$ cat config.mk
export PLATFORM = ihp-sg13g2
export DESIGN_NAME = romarb
export DESIGN_NICKNAME = d
export VERILOG_FILES = /design/src/rtl/romarb.sv
export SDC_FILE = /design/constraint.sdc
export NUM_CORES = 1
export LEC_CHECK = 0
export BUFFER_PORTS_ARGS = -buffer_cell sg13g2_buf_1
export CORE_AREA = 20 20 172 175
export CTS_CLUSTER_SIZE = 5
export DETAILED_ROUTE_END_ITERATION = 12
export DIE_AREA = 0 0 192 195
export GPL_TIMING_DRIVEN = 0
export MAX_ROUTING_LAYER = Metal4
export PLACE_DENSITY = 0.68
export RECOVER_POWER = 25
export SLEW_MARGIN = 10
export SYNTH_ARGS = -nofsm -noshare
export SYNTH_HDL_FRONTEND = slang
export SYNTH_SLANG_ARGS = --single-unit
$ cat constraint.sdc
create_clock -name clk -period 8.36 [get_ports clk]
set_input_delay 1.672 -clock clk [delete_from_list [all_inputs] [get_ports clk]]
set_output_delay 1.672 -clock clk [all_outputs]
set_load 0.01 [all_outputs]
$ cat src/rtl/romarb.sv
// romarb: arbiter between the mapper's PRG and CHR ROM fetch ports and the
// single external ROM memory port. PRG maps to the lower half of ROM space,
// CHR to the upper half. Each port keeps a one-entry last-byte cache so a
// repeated fetch of the same address is answered without a memory access.
//
// Ports:
//   clk, rst               system clock, asynchronous active-high reset
//   promaddr/promreq       PRG fetch request (level, held until promack)
//   promack/promdata       PRG one-cycle completion pulse and held read data
//   cromaddr/cromreq       CHR fetch request (level, held until cromack)
//   cromack/cromdata       CHR one-cycle completion pulse and held read data
//   flush                  one-cycle pulse invalidating both cache entries
//   maddr/mreq             external request, {port, address}, held until mack
//   mack/mrdata            external completion pulse with same-cycle data
module romarb #(
   parameter int unsigned CACHE = 1,
   localparam int unsigned AW = 21,
   localparam int unsigned DW = 8,
   localparam int unsigned MW = AW + 1
) (
   input  logic          clk,
   input  logic          rst,
   input  logic [AW-1:0] promaddr,
   input  logic          promreq,
   output logic          promack,
   output logic [DW-1:0] promdata,
   input  logic [AW-1:0] cromaddr,
   input  logic          cromreq,
   output logic          cromack,
   output logic [DW-1:0] cromdata,
   input  logic          flush,
   output logic [MW-1:0] maddr,
   output logic          mreq,
   input  logic          mack,
   input  logic [DW-1:0] mrdata
);

   typedef enum logic [1:0] {
      IDLE = 2'd0,
      MEM  = 2'd1,
      RESP = 2'd2
   } state_t;

   state_t state, state_d;

   // Port encoding throughout: 0 = PRG, 1 = CHR.
   logic                 last, last_d;
   logic                 gport, gport_d;
   logic [AW-1:0]        gaddr, gaddr_d;

   // One-entry cache per port.
   logic [1:0]           valid, valid_d;
   logic [1:0][AW-1:0]   tag, tag_d;
   logic [1:0][DW-1:0]   cdat, cdat_d;

   logic                 promack_d, cromack_d;
   logic [DW-1:0]        promdata_d, cromdata_d;
   logic                 mreq_d;
   logic [MW-1:0]        maddr_d;

   logic                 peli_c, celi_c, sel_c, hit_c;
   logic [AW-1:0]        saddr_c;
   logic                 rsp_c, rport_c;
   logic [DW-1:0]        rdata_c;

   // Next-state, grant, cache lookup/fill and response generation.
   always_comb begin
      state_d    = state;
      last_d     = last;
      gport_d    = gport;
      gaddr_d    = gaddr;
      valid_d    = flush ? 2'b00 : valid;
      tag_d      = tag;
      cdat_d     = cdat;
      promack_d  = 1'b0;
      cromack_d  = 1'b0;
      promdata_d = promdata;
      cromdata_d = cromdata;
      mreq_d     = mreq;
      maddr_d    = maddr;
      rsp_c      = 1'b0;
      rport_c    = gport;
      rdata_c    = '0;

      // A req seen during its own ack cycle is the tail of the finished request.
      peli_c  = promreq & ~promack;
      celi_c  = cromreq & ~cromack;
      // On contention pick the port opposite the last contended grant.
      sel_c   = (peli_c & celi_c) ? ~last : celi_c;
      saddr_c = sel_c ? cromaddr : promaddr;
      // A flush in the lookup cycle already counts as invalidating the entry.
      hit_c   = (CACHE != 0) && valid[sel_c] && (tag[sel_c] == saddr_c) && !flush;

      unique case (state)
         IDLE: begin
            if (peli_c | celi_c) begin
               if (peli_c & celi_c) last_d = sel_c;
               gport_d = sel_c;
               gaddr_d = saddr_c;
               if (hit_c) begin
                  rsp_c   = 1'b1;
                  rport_c = sel_c;
                  rdata_c = cdat[sel_c];
               end else begin
                  state_d = MEM;
                  mreq_d  = 1'b1;
                  maddr_d = {sel_c, saddr_c};
               end
            end
         end
         MEM: begin
            if (mack) begin
               mreq_d  = 1'b0;
               rsp_c   = 1'b1;
               rport_c = gport;
               rdata_c = mrdata;
               // The fill is written even if a flush arrived while waiting.
               if (CACHE != 0) begin
                  valid_d[gport] = 1'b1;
                  tag_d[gport]   = gaddr;
                  cdat_d[gport]  = mrdata;
               end
            end
         end
         RESP: state_d = IDLE;
         default: state_d = IDLE;
      endcase

      // Both hit and fill paths converge here: one-cycle ack plus data update.
      if (rsp_c) begin
         state_d = RESP;
         if (rport_c) begin
            cromack_d  = 1'b1;
            cromdata_d = rdata_c;
         end else begin
            promack_d  = 1'b1;
            promdata_d = rdata_c;
         end
      end
   end

   // State and output registers.
   always_ff @(posedge clk or posedge rst) begin
      if (rst) begin
         state    <= IDLE;
         last     <= 1'b1;
         gport    <= 1'b0;
         gaddr    <= '0;
         valid    <= 2'b00;
         tag      <= '0;
         cdat     <= '0;
         promack  <= 1'b0;
         cromack  <= 1'b0;
         promdata <= '0;
         cromdata <= '0;
         mreq     <= 1'b0;
         maddr    <= '0;
      end else begin
         state    <= state_d;
         last     <= last_d;
         gport    <= gport_d;
         gaddr    <= gaddr_d;
         valid    <= valid_d;
         tag      <= tag_d;
         cdat     <= cdat_d;
         promack  <= promack_d;
         cromack  <= cromack_d;
         promdata <= promdata_d;
         cromdata <= cromdata_d;
         mreq     <= mreq_d;
         maddr    <= maddr_d;
      end
   end

endmodule
**Word-level counts from Yosys, hierarchy flattened**

Cells that the tools add are included.

- Input bits: 56
- Register bits after elaboration: 126
- Output and inout bits: 41

- Multiplexer cells: 42
- Bitwise logic cells: 10
- Magnitude comparators: 3
- Equality and inequality tests: 8
- Reductions and logical operators: 14

Operators with widths:

| kind | count |
|---|---|
| 2-to-1 mux 21 bit | 4 |
| 2-to-1 mux 8 bit | 6 |
| bitwise mux 42 bit | 1 |
| demux 21 bit (select 1 bit) | 1 |
| equality test 21 bit | 1 |
| 2-to-1 mux 1 bit | 17 |
| bitwise mux 16 bit | 1 |
| case mux 8 bit (2 select lines) | 1 |
| 2-to-1 mux 2 bit | 6 |
| AND reduction 3 bit | 3 |
| demux 8 bit (select 1 bit) | 1 |
| inequality test 2 bit (second input constant) | 4 |
| AND reduction 2 bit | 4 |
| inequality test 3 bit (second input constant) | 2 |
| inverter 1 bit | 5 |
| < comparator 1 x 2 -> 1 bit (second input constant) | 2 |
| case mux 1 bit (2 select lines) | 2 |
| case mux 2 bit (2 select lines) | 1 |
| AND reduction 4 bit | 1 |
| AND 1 bit | 3 |
| logical AND 1 bit | 3 |
| equality test 2 x 1 -> 1 bit (second input constant) | 1 |
| logical NOT 2 bit | 1 |
| bitwise OR 2 bit | 1 |
| 5 further kinds | 5 |

**Longest topological paths before layout**

Gate-level depths: netlist of run 1.

- Depth in word-level cells: 14
- Depth in mapped cells: 9
- Mapped depth without buffers: 6

**Worst setup path before layout of run 1**

No wires, ideal clock.

- Path kind: input to register
- From: in promreq
- To: reg promdata[3]
- Buffers on the path: 3
- Arrival: 2.645 ns
- Setup slack: 5.577 ns
- Setup time: 0.138 ns
- Cell stages on the path: 9
- Cell sequence: nor2b_2 -> a21o_2 -> buf_8 -> nand4_1 -> a22oi_1 -> buf_4 -> nand4_1 -> buf_4 -> a221oi_1

- Word-level cells in the longest chain between the ends: 13
- Elaborated cells on any way between the ends: 25

RTL lines:

| item | line | RTL |
|---|---|---|
| start, declared | 24 | `input logic promreq,` |
| AND 1 bit * | 86 | `peli_c = promreq & ~promack;` |
| AND 1 bit | 89 | `sel_c = (peli_c & celi_c) ? ~last : celi_c;` |
| 2-to-1 mux 1 bit | 89 |  |
| 2-to-1 mux 21 bit (implied by the code) (2 in series) | 92 | `hit_c = (CACHE != 0) && valid[sel_c] && (tag[sel_c] == saddr_c) && !flush;` |
| equality test 21 bit | 92 |  |
| logical AND 1 bit (2 in series) | 92 |  |
| 2-to-1 mux 1 bit | 100 | `if (hit_c) begin` |
| 2-to-1 mux 1 bit | 96 | `if (peli_c \| celi_c) begin` |
| 2-to-1 mux 1 bit | n/a |  |
| inverter 1 bit (no line) | n/a |  |
| AND reduction 2 bit (no line) | n/a |  |
| end signal, assigned | 168 | `promdata <= promdata_d;` |
| end, declared | 26 | `output logic [DW-1:0] promdata,` |

Mark *: on every way between the ends. The rest lies on a longest branch, timed or not. The select of a mux whose other input is x is not followed.
A chain may end at the register's enable or synchronous reset.

**Final worst setup path of run 1**

Ends and elaborated chain as after synthesis.

==> flow_metrics.env, run 1 <==
export IMPL_place_congestion=0.639
export IMPL_grt_pass1_wl_um=34500
export IMPL_crit_required_ns=8.58
export IMPL_wl_metal2_um=11800
export IMPL_violations="fanout limit"
export IMPL_finalMaxSlewViolations=0
export IMPL_ant_nets=0
export IMPL_netlist_area_um2=10500
export IMPL_tns_ns=0
export IMPL_tightest_slew_ns=0.360
export IMPL_crit_fanout=8
export IMPL_peakVddDrop_v=0.00255
export IMPL_holdBufCountCts=0
export IMPL_synth_nets=507
export IMPL_clk_path_buf_depth=3
export IMPL_dieArea_um2=37400
export IMPL_grt_antenna_before_repair=0
export IMPL_grt_pass1_vias=4552
export IMPL_synth_most_common_cell="dfrbpq_1"
export IMPL_yosys_area_share_simple_pct=6.95
export IMPL_taps=0
export IMPL_synthDistinctLibCells=28
export IMPL_grt_max_degree=17
export IMPL_startpoint_type="input pin"
export IMPL_tritoncts="built"
export IMPL_status="finished, violations left"
export IMPL_insertion_delay_ns=0.37
export IMPL_cts_buffers=49
export IMPL_yosys_area_share_xor_xnor_pct=4.30
export IMPL_fin_skew_ns=0.0106
export IMPL_cts_root_buf="buf_8"
export IMPL_path_class="input pin to flip-flop"
export IMPL_synth_area_leaders="dfrbpq_1 (59%), mux2_1 (22%), xor2_1 (3.3%)"
export IMPL_maxSlewHeadroom_pct=85.7
export IMPL_grt_usage_pct=11.5
export IMPL_p_per_area_nw_per_um2=209
export IMPL_drt_initial_drc_count=176
export IMPL_postCtsSetupBuffers=0
export IMPL_drv_fanout=1
export IMPL_htreeDepth=5
export IMPL_fmax_ghz=0.306
export IMPL_pin_count=97
export IMPL_vias=4037
export IMPL_ys_seq_area_share_pct=58.9
export IMPL_syn_avg_cell_area_um2=23.2
export IMPL_drive_gt1_share_pct=10.2
export IMPL_finalCritPeriodShare_pct=39.1
export IMPL_fill_cells=1158
export IMPL_wl_metal4_um=468
export IMPL_wl_per_cell_um=35.9
export IMPL_area_delta_synth_final_pct=23.8
export IMPL_p_leak_nw=729
export IMPL_core_area_um2=22900
export IMPL_synth_cells=451
export IMPL_firstDrtPassIters=4
export IMPL_setup_viol=0
export IMPL_ys_flop_type="dfrbpq_1"
export IMPL_io_buffers=96
export IMPL_via_per_inst=6.32
export IMPL_cp_data_arrival_time_ns=3.48
export IMPL_synth_compound_area_share_pct=4.75
export IMPL_wl_metal3_um=10700
export IMPL_yosysTopAreaCellShare_pct=58.9
export IMPL_n_antenna_cell=0
export IMPL_initial_core_util_pct=45.7
export IMPL_cts_resized=0
export IMPL_final_net_count=695
export IMPL_synth_commonest_cells="dfrbpq_1 (126), mux2_1 (125), xor2_1 (24)"
export IMPL_rsz0062_at_grt="no"
export IMPL_postLayoutCoreUtil_pct=56.6
export IMPL_endpoint_kind="flip-flop"
export IMPL_hp_class="flip-flop to flip-flop"
export IMPL_cts_sinks=126
export IMPL_synthMuxAreaShare_pct=21.7
export IMPL_ys_warnings_count=1
export IMPL_fp_row_count=40
export IMPL_hold_violations=0
export IMPL_drc_errors=0
export IMPL_clk_pin_slew_worst_paths_ns=0.02
export IMPL_grt_ovfl_total=0
export IMPL_synth_top_cell_by_area="dfrbpq_1"
export IMPL_finalWorstSetupSlack_ns=5.09
export IMPL_die_h_um=195
export IMPL_routed_wl_um=22900
export IMPL_ys_seq_elements=126
export IMPL_chipWidth_um=192
export IMPL_min_period_ns=3.27
export IMPL_place_ws_ns=4.80
export IMPL_synth_comb_area_leader="multiplexers"
export IMPL_cap_violations=0
export IMPL_place_detailed_hpwl_um=17300
-- layout by cell type (no fill, tap or decap), types with 8 or more instances in the layout --
cell / n
inv_1: 16
a221oi_1: 12
nor2b_1: 17
nor2_1: 22
xor2_1: 24
nand2_1: 17
mux2_1: 125
a21oi_1: 11
buf_16: 16
dfrbpq_1: 126
buf_8: 36
nand4_1: 8
buf_1: 150
o21ai_1: 13
-- logic make-up after synthesis --
group                     count (synthesis)
DFF                                     126
muxes                                   125
AOI/OAI and AO/OA                        44
and+or+nand+nor                          84
buffers and inverters                    41
xor gates and xnor gates                 31
-- registers in the layout, summed over array words and instances (netlist names) --
name,count
tag,42
cdat,16
valid,2
maddr,22
promack,1
gaddr,21
cromdata,8
mreq,1
state,2
last,1
promdata,8
cromack,1
gport,1
-- worst max-delay path: stages --
cell and delay [ns]:
buf_1 0.05, nor2b_1 0.11, a21oi_1 0.18, buf_4 0.16
buf_1 0.23, nand4_1 0.15, a22oi_1 0.15, buf_4 0.14
nand4_1 0.12, buf_4 0.12, buf_1 0.21, a221oi_1 0.19
-- stage by stage --
step / area (µm²) / cells / hold WS [ns] / total power, mW
after floorplan: 10500 / 451 / 0.260 / 1.73
after global placement: 11200 / 547 / 0.271 / 1.90
after detailed placement: 11500 / 588 / 0.278 / 1.93
after global routing: 13000 / 639 / 0.300 / 2.83
final: 13000 / 639 / 0.288 / 2.72
after CTS: 13000 / 639 / 0.288 / 2.73
-- cell type report --
type,instances,area (µm²),area share [%]
inverters,15,83.5,0.643
repair buffers,137,994,7.67
clock buffers,49,1500,11.6
multi-input cells,284,3930,30.3
plain buffers,26,272,2.10
clock inverters,2,10.9,0.0839
flip-flops and latches,126,6170,47.6
-- final timing paths --
kind / startpoint / to / slack [ns] / cells past startpoint
min: last / last / 0.29 / 1
max in group asynchronous: rst / tag[9] / 5.84 / 6
min in group asynchronous: rst / promdata[0] / 1.89 / 4
max: promreq / promdata[3] / 5.09 / 12
max reg2reg: state[0] / cdat[3] / 6.25 / 11
min reg2reg: last / last / 0.29 / 1
-- where the power goes --
group | switching (mW) | total (mW) | internal, mW
sequential | 0.115 | 1.34 | 1.23
combinational | 0.255 | 0.580 | 0.325
clock | 0.228 | 0.795 | 0.567
total | 0.598 | 2.72 | 2.12
-- metal layers --
layer	vias up	GRT usage (%)	part of all wire (%)
Metal1	2077	-	-
Metal2	1903	20.0	51
Metal3	57	14.0	47
Metal4	0	0	2.0
Metal5	-	-	0
Note: power is estimated with default switching activity, not from simulation.
==> run 2, diff against run 1 <==
--- a/config.mk
+++ b/config.mk
@@ -12,7 +12,7 @@
 export DIE_AREA = 0 0 192 195
 export GPL_TIMING_DRIVEN = 0
 export MAX_ROUTING_LAYER = Metal4
-export PLACE_DENSITY = 0.68
+export PLACE_DENSITY = 0.71
 export RECOVER_POWER = 25
 export SLEW_MARGIN = 10
 export SYNTH_ARGS = -nofsm -noshare
==> constraint.sdc (replaced) <==
create_clock -name clk -period 2.9 [get_ports clk]
set_input_delay 0.58 -clock clk [delete_from_list [all_inputs] [get_ports clk]]
set_output_delay 0.58 -clock clk [all_outputs]
set_load 0.01 [all_outputs]
==> run 2 against run 1 <==
Clock skew shrank 0.0040 ns. The flow still finishes with violations (fanout limit). Total power rose to 2.9 times the previous value. Core utilization barely moved. Final cell count grew 0.16%. Non-clock buffer count is 1 higher. Global-route usage down 0.097 points. Routed wire length decreased by 1.3%. Final area is essentially flat. Sequential power increased to 2.9 times the previous value. Sequential cell count did not move. First-iteration DRC count fell by 13%. Hold slack lost 0.0052 ns. Largest power group unchanged.
==> flow_metrics.env, run 2 (synthesis results as in run 1) <==
export IMPL_tightest_slew_ns=0.359
export IMPL_crit_required_ns=3.12
export IMPL_setup_viol=0
export IMPL_switching_share_pct=21.9
export IMPL_layout_common_cells="buf_1 (151), dfrbpq_1 (126), mux2_1 (125)"
export IMPL_chipWidth_um=192
export IMPL_cp_data_arrival_time_ns=2.35
export IMPL_max_stage_delay_ns=0.24
export IMPL_p_leak_nw=728
export IMPL_largest_reg_flops=42
export IMPL_power_switching_mw=1.72
export IMPL_ant_nets=0
export IMPL_clk_path_buf_depth=3
export IMPL_peakVddDrop_v=0.00452
export IMPL_insertion_delay_ns=0.37
export IMPL_cts_sinks=126
export IMPL_wl_metal2_um=11800
export IMPL_postLayoutCoreUtil_pct=56.6
export IMPL_whs_ns=0.283
export IMPL_rsz0062_at_grt="no"
export IMPL_drt_initial_drc_count=153
export IMPL_reg2reg_depth=11
export IMPL_finalMaxSlewViolations=0
export IMPL_place_detailed_hpwl_um=17200
export IMPL_min_delay_path_depth=1
export IMPL_final_net_count=696
export IMPL_hp_class="flip-flop to flip-flop"
export IMPL_r2r_slack_ns=0.85
export IMPL_hold_violations=0
export IMPL_maxSlewHeadroom_pct=85.7
export IMPL_dieArea_um2=37400
export IMPL_holdBufCountCts=0
export IMPL_fmax_ghz=0.470
export IMPL_crit_fanout=8
export IMPL_top_regs="tag x42, maddr x22, gaddr x21"
export IMPL_grt_max_degree=17
export IMPL_seqPwrFrac_pct=49.4
export IMPL_grt_ovfl_total=0
export IMPL_via_per_inst=6.39
export IMPL_finalWorstSetupSlack_ns=0.772
export IMPL_p_comb_share_pct=21.4
export IMPL_fp_row_count=40
export IMPL_area_delta_synth_final_pct=23.9
export IMPL_pin_count=97
export IMPL_cts_resized=0
export IMPL_min_from="last"
export IMPL_crit_slowest_cell="buf_1"
export IMPL_initial_core_util_pct=45.7
export IMPL_violations="fanout limit"
export IMPL_p_per_area_nw_per_um2=603
export IMPL_grt_antenna_before_repair=0
export IMPL_grt_pass1_vias=4602
export IMPL_place_ws_ns=0.438
export IMPL_place_congestion=0.645
export IMPL_wl_metal3_um=10400
export IMPL_grt_pass1_wl_um=34400
export IMPL_tns_ns=0
export IMPL_firstDrtPassIters=6
export IMPL_hold_path_endpoint="last"
export IMPL_fin_skew_ns=0.00652
export IMPL_wl_metal4_um=419
export IMPL_postCtsSetupBuffers=0
export IMPL_drc_errors=0
export IMPL_cts_buffers=49
export IMPL_p_clk_share_pct=29.2
export IMPL_routed_wl_um=22600
export IMPL_startpoint_type="input pin"
export IMPL_n_antenna_cell=0
export IMPL_io_buffers=96
export IMPL_taps=0
export IMPL_layout_commonest_cell="buf_1"
export IMPL_clk_pin_slew_worst_paths_ns=0.02
export IMPL_crit_chain="buf_1 > nor2b_1 > a21oi_2 > buf_4 > buf_1 > nand4_1 > a22oi_1 > buf_4 > nand4_1 > buf_4 > buf_1 > a221oi_1"
export IMPL_endpoint_kind="flip-flop"
export IMPL_vias=4088
export IMPL_path_class="input pin to flip-flop"
export IMPL_r2r_end="promdata[3]"
export IMPL_p_int_mw=6.11
export IMPL_wl_per_cell_um=35.4
export IMPL_status="finished, violations left"
export IMPL_core_area_um2=22900
export IMPL_min_period_ns=2.13
export IMPL_htreeDepth=5
export IMPL_r2r_start="cromack"
export IMPL_cap_violations=0
export IMPL_cts_root_buf="buf_8"
export IMPL_grt_usage_pct=11.4
export IMPL_drive_gt1_share_pct=10.2
export IMPL_die_h_um=195
export IMPL_multi_input_area_um2=3940
export IMPL_drv_fanout=1
export IMPL_tritoncts="built"
export IMPL_finalCritPeriodShare_pct=73.4
export IMPL_seqCellArea_um2=6170
export IMPL_fill_cells=1154
export IMPL_largest_register="tag"
-- run 2: final cells by class --
type / count / area share, %
sequential: 126 / 47.5
multi-input combinational: 284 / 30.3
clock buffer: 49 / 11.6
timing repair buffer: 138 / 7.71
buffer: 26 / 2.10
inverter: 15 / 0.629
clock inverter: 2 / 0.0839
-- run 2: power groups by stage --
stage          registers, mW  logic (mW)  clock network (mW)
2_1_floorplan           3.85        1.12                   0
3_3_place_gp            3.85        1.61                   0
3_5_place_dp            3.88        1.69                   0
4_1_cts                 3.87        1.71                2.29
5_1_grt                 3.93        1.83                2.39
6_report                3.87        1.67                2.29
-- run 2: per-stage QoR --
stage	instance area, µm²	total power, mW	cells
floorplan	10500	4.97	451
CTS	13000	7.87	640
detailed placement	11500	5.57	589
global route	13000	8.16	640
finish	13000	7.82	640
global placement	11200	5.46	547
-- run 2: metal layers --
metal	track usage, %	up-vias	share of wire, %
Metal5	-	-	0
Metal4	0	0	1.9
Metal3	13.7	65	46
Metal2	20.0	1948	52
Metal1	-	2075	-
-- run 2: how the worst max path moves through the flow --
| stage | startpoint | to | slack [ns] | depth (start not counted) |
|---|---|---|---|---|
| global placement | rst | maddr[16] | 0.52 | 2 |
| finish | promreq | promdata[3] | 0.77 | 12 |
| detailed placement | promreq | promdata[3] | 0.44 | 12 |
| global route | promreq | promdata[3] | 0.64 | 12 |
| CTS | cromreq | promdata[3] | 0.81 | 12 |
| floorplan | rst | cdat[0] | 1.01 | 1 |
-- run 2: critical path, delay by kind of cell --
kind / cells / cell delay [ns]
buffers and inverters: 6 / 0.92
AOI/OAI and AO/OA: 3 / 0.44
and+or+nand+nor: 3 / 0.42
==> run 3, diff against run 2 <==
==> constraint.sdc (replaced) <==
create_clock -name clk -period 1.73 [get_ports clk]
set_input_delay 0.346 -clock clk [delete_from_list [all_inputs] [get_ports clk]]
set_output_delay 0.346 -clock clk [all_outputs]
set_load 0.01 [all_outputs]
==> run 3 against run 2 <==
The flow still finishes with violations (fanout limit). Combinational power is 71% higher. Final cell count grew 0.16%. Sequential share of layout area decreased by 0.28 points. Clock skew is 0.0013 ns lower. Clock power is 68% higher.
==> flow_metrics.env, run 3 (synthesis results as in run 1) <==
export IMPL_ant_nets=0
export IMPL_max_stage_delay_ns=0.28
export IMPL_min_delay_path_depth=3
export IMPL_drv_fanout=1
export IMPL_clk_path_buf_depth=3
export IMPL_routed_wl_um=22800
export IMPL_hold_violations=0
export IMPL_chipWidth_um=192
export IMPL_grt_antenna_before_repair=0
export IMPL_area_delta_synth_final_pct=24.7
export IMPL_firstDrtPassIters=4
export IMPL_rsz0062_at_grt="yes"
export IMPL_cts_sinks=126
export IMPL_clk_pin_slew_worst_paths_ns=0.02
export IMPL_min_from="mack"
export IMPL_taps=0
export IMPL_grt_pass1_wl_um=34500
export IMPL_finalMaxSlewViolations=0
export IMPL_critPathTopFamily="simple AND/OR/NAND/NOR gates"
export IMPL_reg2reg_depth=9
export IMPL_grt_max_degree=17
export IMPL_p_leak_nw=726
export IMPL_largest_reg_flops=42
export IMPL_endpoint_kind="flip-flop"
export IMPL_initial_core_util_pct=45.7
export IMPL_n_antenna_cell=0
export IMPL_crit_fanout=8
export IMPL_fin_cells=641
export IMPL_tritoncts="built"
export IMPL_layout_commonest_cell="buf_1"
export IMPL_finalWorstSetupSlack_ns=0.0883
export IMPL_via_per_inst=6.38
export IMPL_final_net_count=697
export IMPL_peakVddDrop_v=0.00663
export IMPL_wl_per_cell_um=35.6
export IMPL_htreeDepth=5
export IMPL_metal4_usage_pct=0
export IMPL_hold_path_endpoint="state[0]"
export IMPL_cp_data_arrival_time_ns=1.87
export IMPL_place_ws_ns=-0.498
export IMPL_layout_common_cells="buf_1 (140), dfrbpq_1 (126), mux2_1 (125)"
export IMPL_pin_count=97
export IMPL_drc_errors=0
export IMPL_place_congestion=0.645
export IMPL_maxSlewHeadroom_pct=86.0
export IMPL_io_buffers=96
export IMPL_crit_required_ns=1.96
export IMPL_cts_buffers=49
export IMPL_insertion_delay_ns=0.37
export IMPL_cp_startpoint="tag[14]"
export IMPL_fp_row_count=40
export IMPL_crit_chain="xor2_1 > nor4_1 > nand4_1 > o21ai_1 > buf_2 > nand4_1 > buf_4 > buf_4 > a221oi_1"
export IMPL_fmax_ghz=0.609
export IMPL_grt_util_metal2_pct=20.2
export IMPL_hp_class="input pin to flip-flop"
export IMPL_fin_skew_ns=0.00524
export IMPL_worst_path_buf_inv=3
export IMPL_r2r_end="promdata[3]"
export IMPL_die_h_um=195
export IMPL_dieArea_um2=37400
export IMPL_path_class="flip-flop to flip-flop"
export IMPL_core_area_um2=22900
export IMPL_tightest_slew_ns=0.352
export IMPL_r2r_start="tag[14]"
export IMPL_top_usage_layer="Metal2"
export IMPL_finalCritPeriodShare_pct=94.9
export IMPL_postLayoutCoreUtil_pct=56.9
export IMPL_largest_register="tag"
export IMPL_cap_violations=0
export IMPL_setup_viol=0
export IMPL_r2r_slack_ns=0.09
export IMPL_grt_usage_pct=11.5
export IMPL_startpoint_type="flip-flop"
export IMPL_metal3_usage_pct=13.7
export IMPL_top_regs="tag x42, maddr x22, gaddr x21"
export IMPL_drt_initial_drc_count=148
export IMPL_vias=4092
export IMPL_grt_pass1_vias=4602
export IMPL_grt_ovfl_total=0
export IMPL_crit_slowest_cell="nor4_1"
export IMPL_min_period_ns=1.64
export IMPL_p_per_area_nw_per_um2=1010
export IMPL_cts_root_buf="buf_8"
export IMPL_drive_gt1_share_pct=12.3
export IMPL_placedCellCount=589
export IMPL_violations="fanout limit"
export IMPL_place_detailed_hpwl_um=17200
export IMPL_status="finished, violations left"
==> run 3: changes by cell type in the layout (fill, tap and decap cells not counted) <==
cell	before	now
buf_8	36	37
buf_4	3	8
nor2b_2	0	1
buf_1	151	140
nor2b_1	17	16
inv_1	17	16
buf_2	7	13
inv_2	0	1
==> run 3: power breakdown <==
part,switching [mW],internal (mW)
Clock,1.10,2.74
Combinational,1.25,1.61
Sequential,0.554,5.93
==> run 3: metal layers <==
metal,up-vias,wire [µm]
Metal2,1951,11900
Metal3,67,10400
Metal5,-,0
Metal1,2074,-
Metal4,0,477
==> run 3: worst max-delay path by stage <==
stage                        to  slack [ns]  cells past startpoint
global route        promdata[3]       -0.03                     11
floorplan               cdat[0]        0.07                      1
CTS                 promdata[3]        0.04                     11
global placement      maddr[16]       -0.41                      2
detailed placement  promdata[3]       -0.50                     12
finish              promdata[3]        0.09                      9
==> run 3: stage by stage <==
stage	setup TNS, ns	hold slack [ns]	cell area [µm²]	total power [mW]
after floorplan	0	0.260	10500	8.33
after global placement	-47.27	0.271	11200	9.15
after detailed placement	-22.08	0.281	11500	9.33
after CTS	0	0.186	13000	13.2
after global routing	-0.0333	0.191	13100	13.7
final	0	0.208	13100	13.2
==> run 3: final cells by class <==
cell class	instances	area, µm²
Buffer	26	276
Clock buffer	49	1500
Clock inverter	2	10.9
Fill cell	1151	9880
Inverter	15	83.5
Multi-Input combinational cell	284	3940
Sequential cell	126	6170
Timing Repair Buffer	139	1070
==> run 3: tightest hold or removal path, delay by kind of cell <==
kind | cells | cell delay [ns]
buffers and inverters | 1 | 0.06
AND/OR/NAND/NOR | 2 | 0.13
==> run 3: timing repair <==
action / CTS / global route
resized for setup: 14 / 3
hold buffers: 0 / 0
endpoints found under the setup margin: 51 / 31
pin swaps: 0 / 4
setup buffers: 0 / 1
gates cloned: 0 / 0
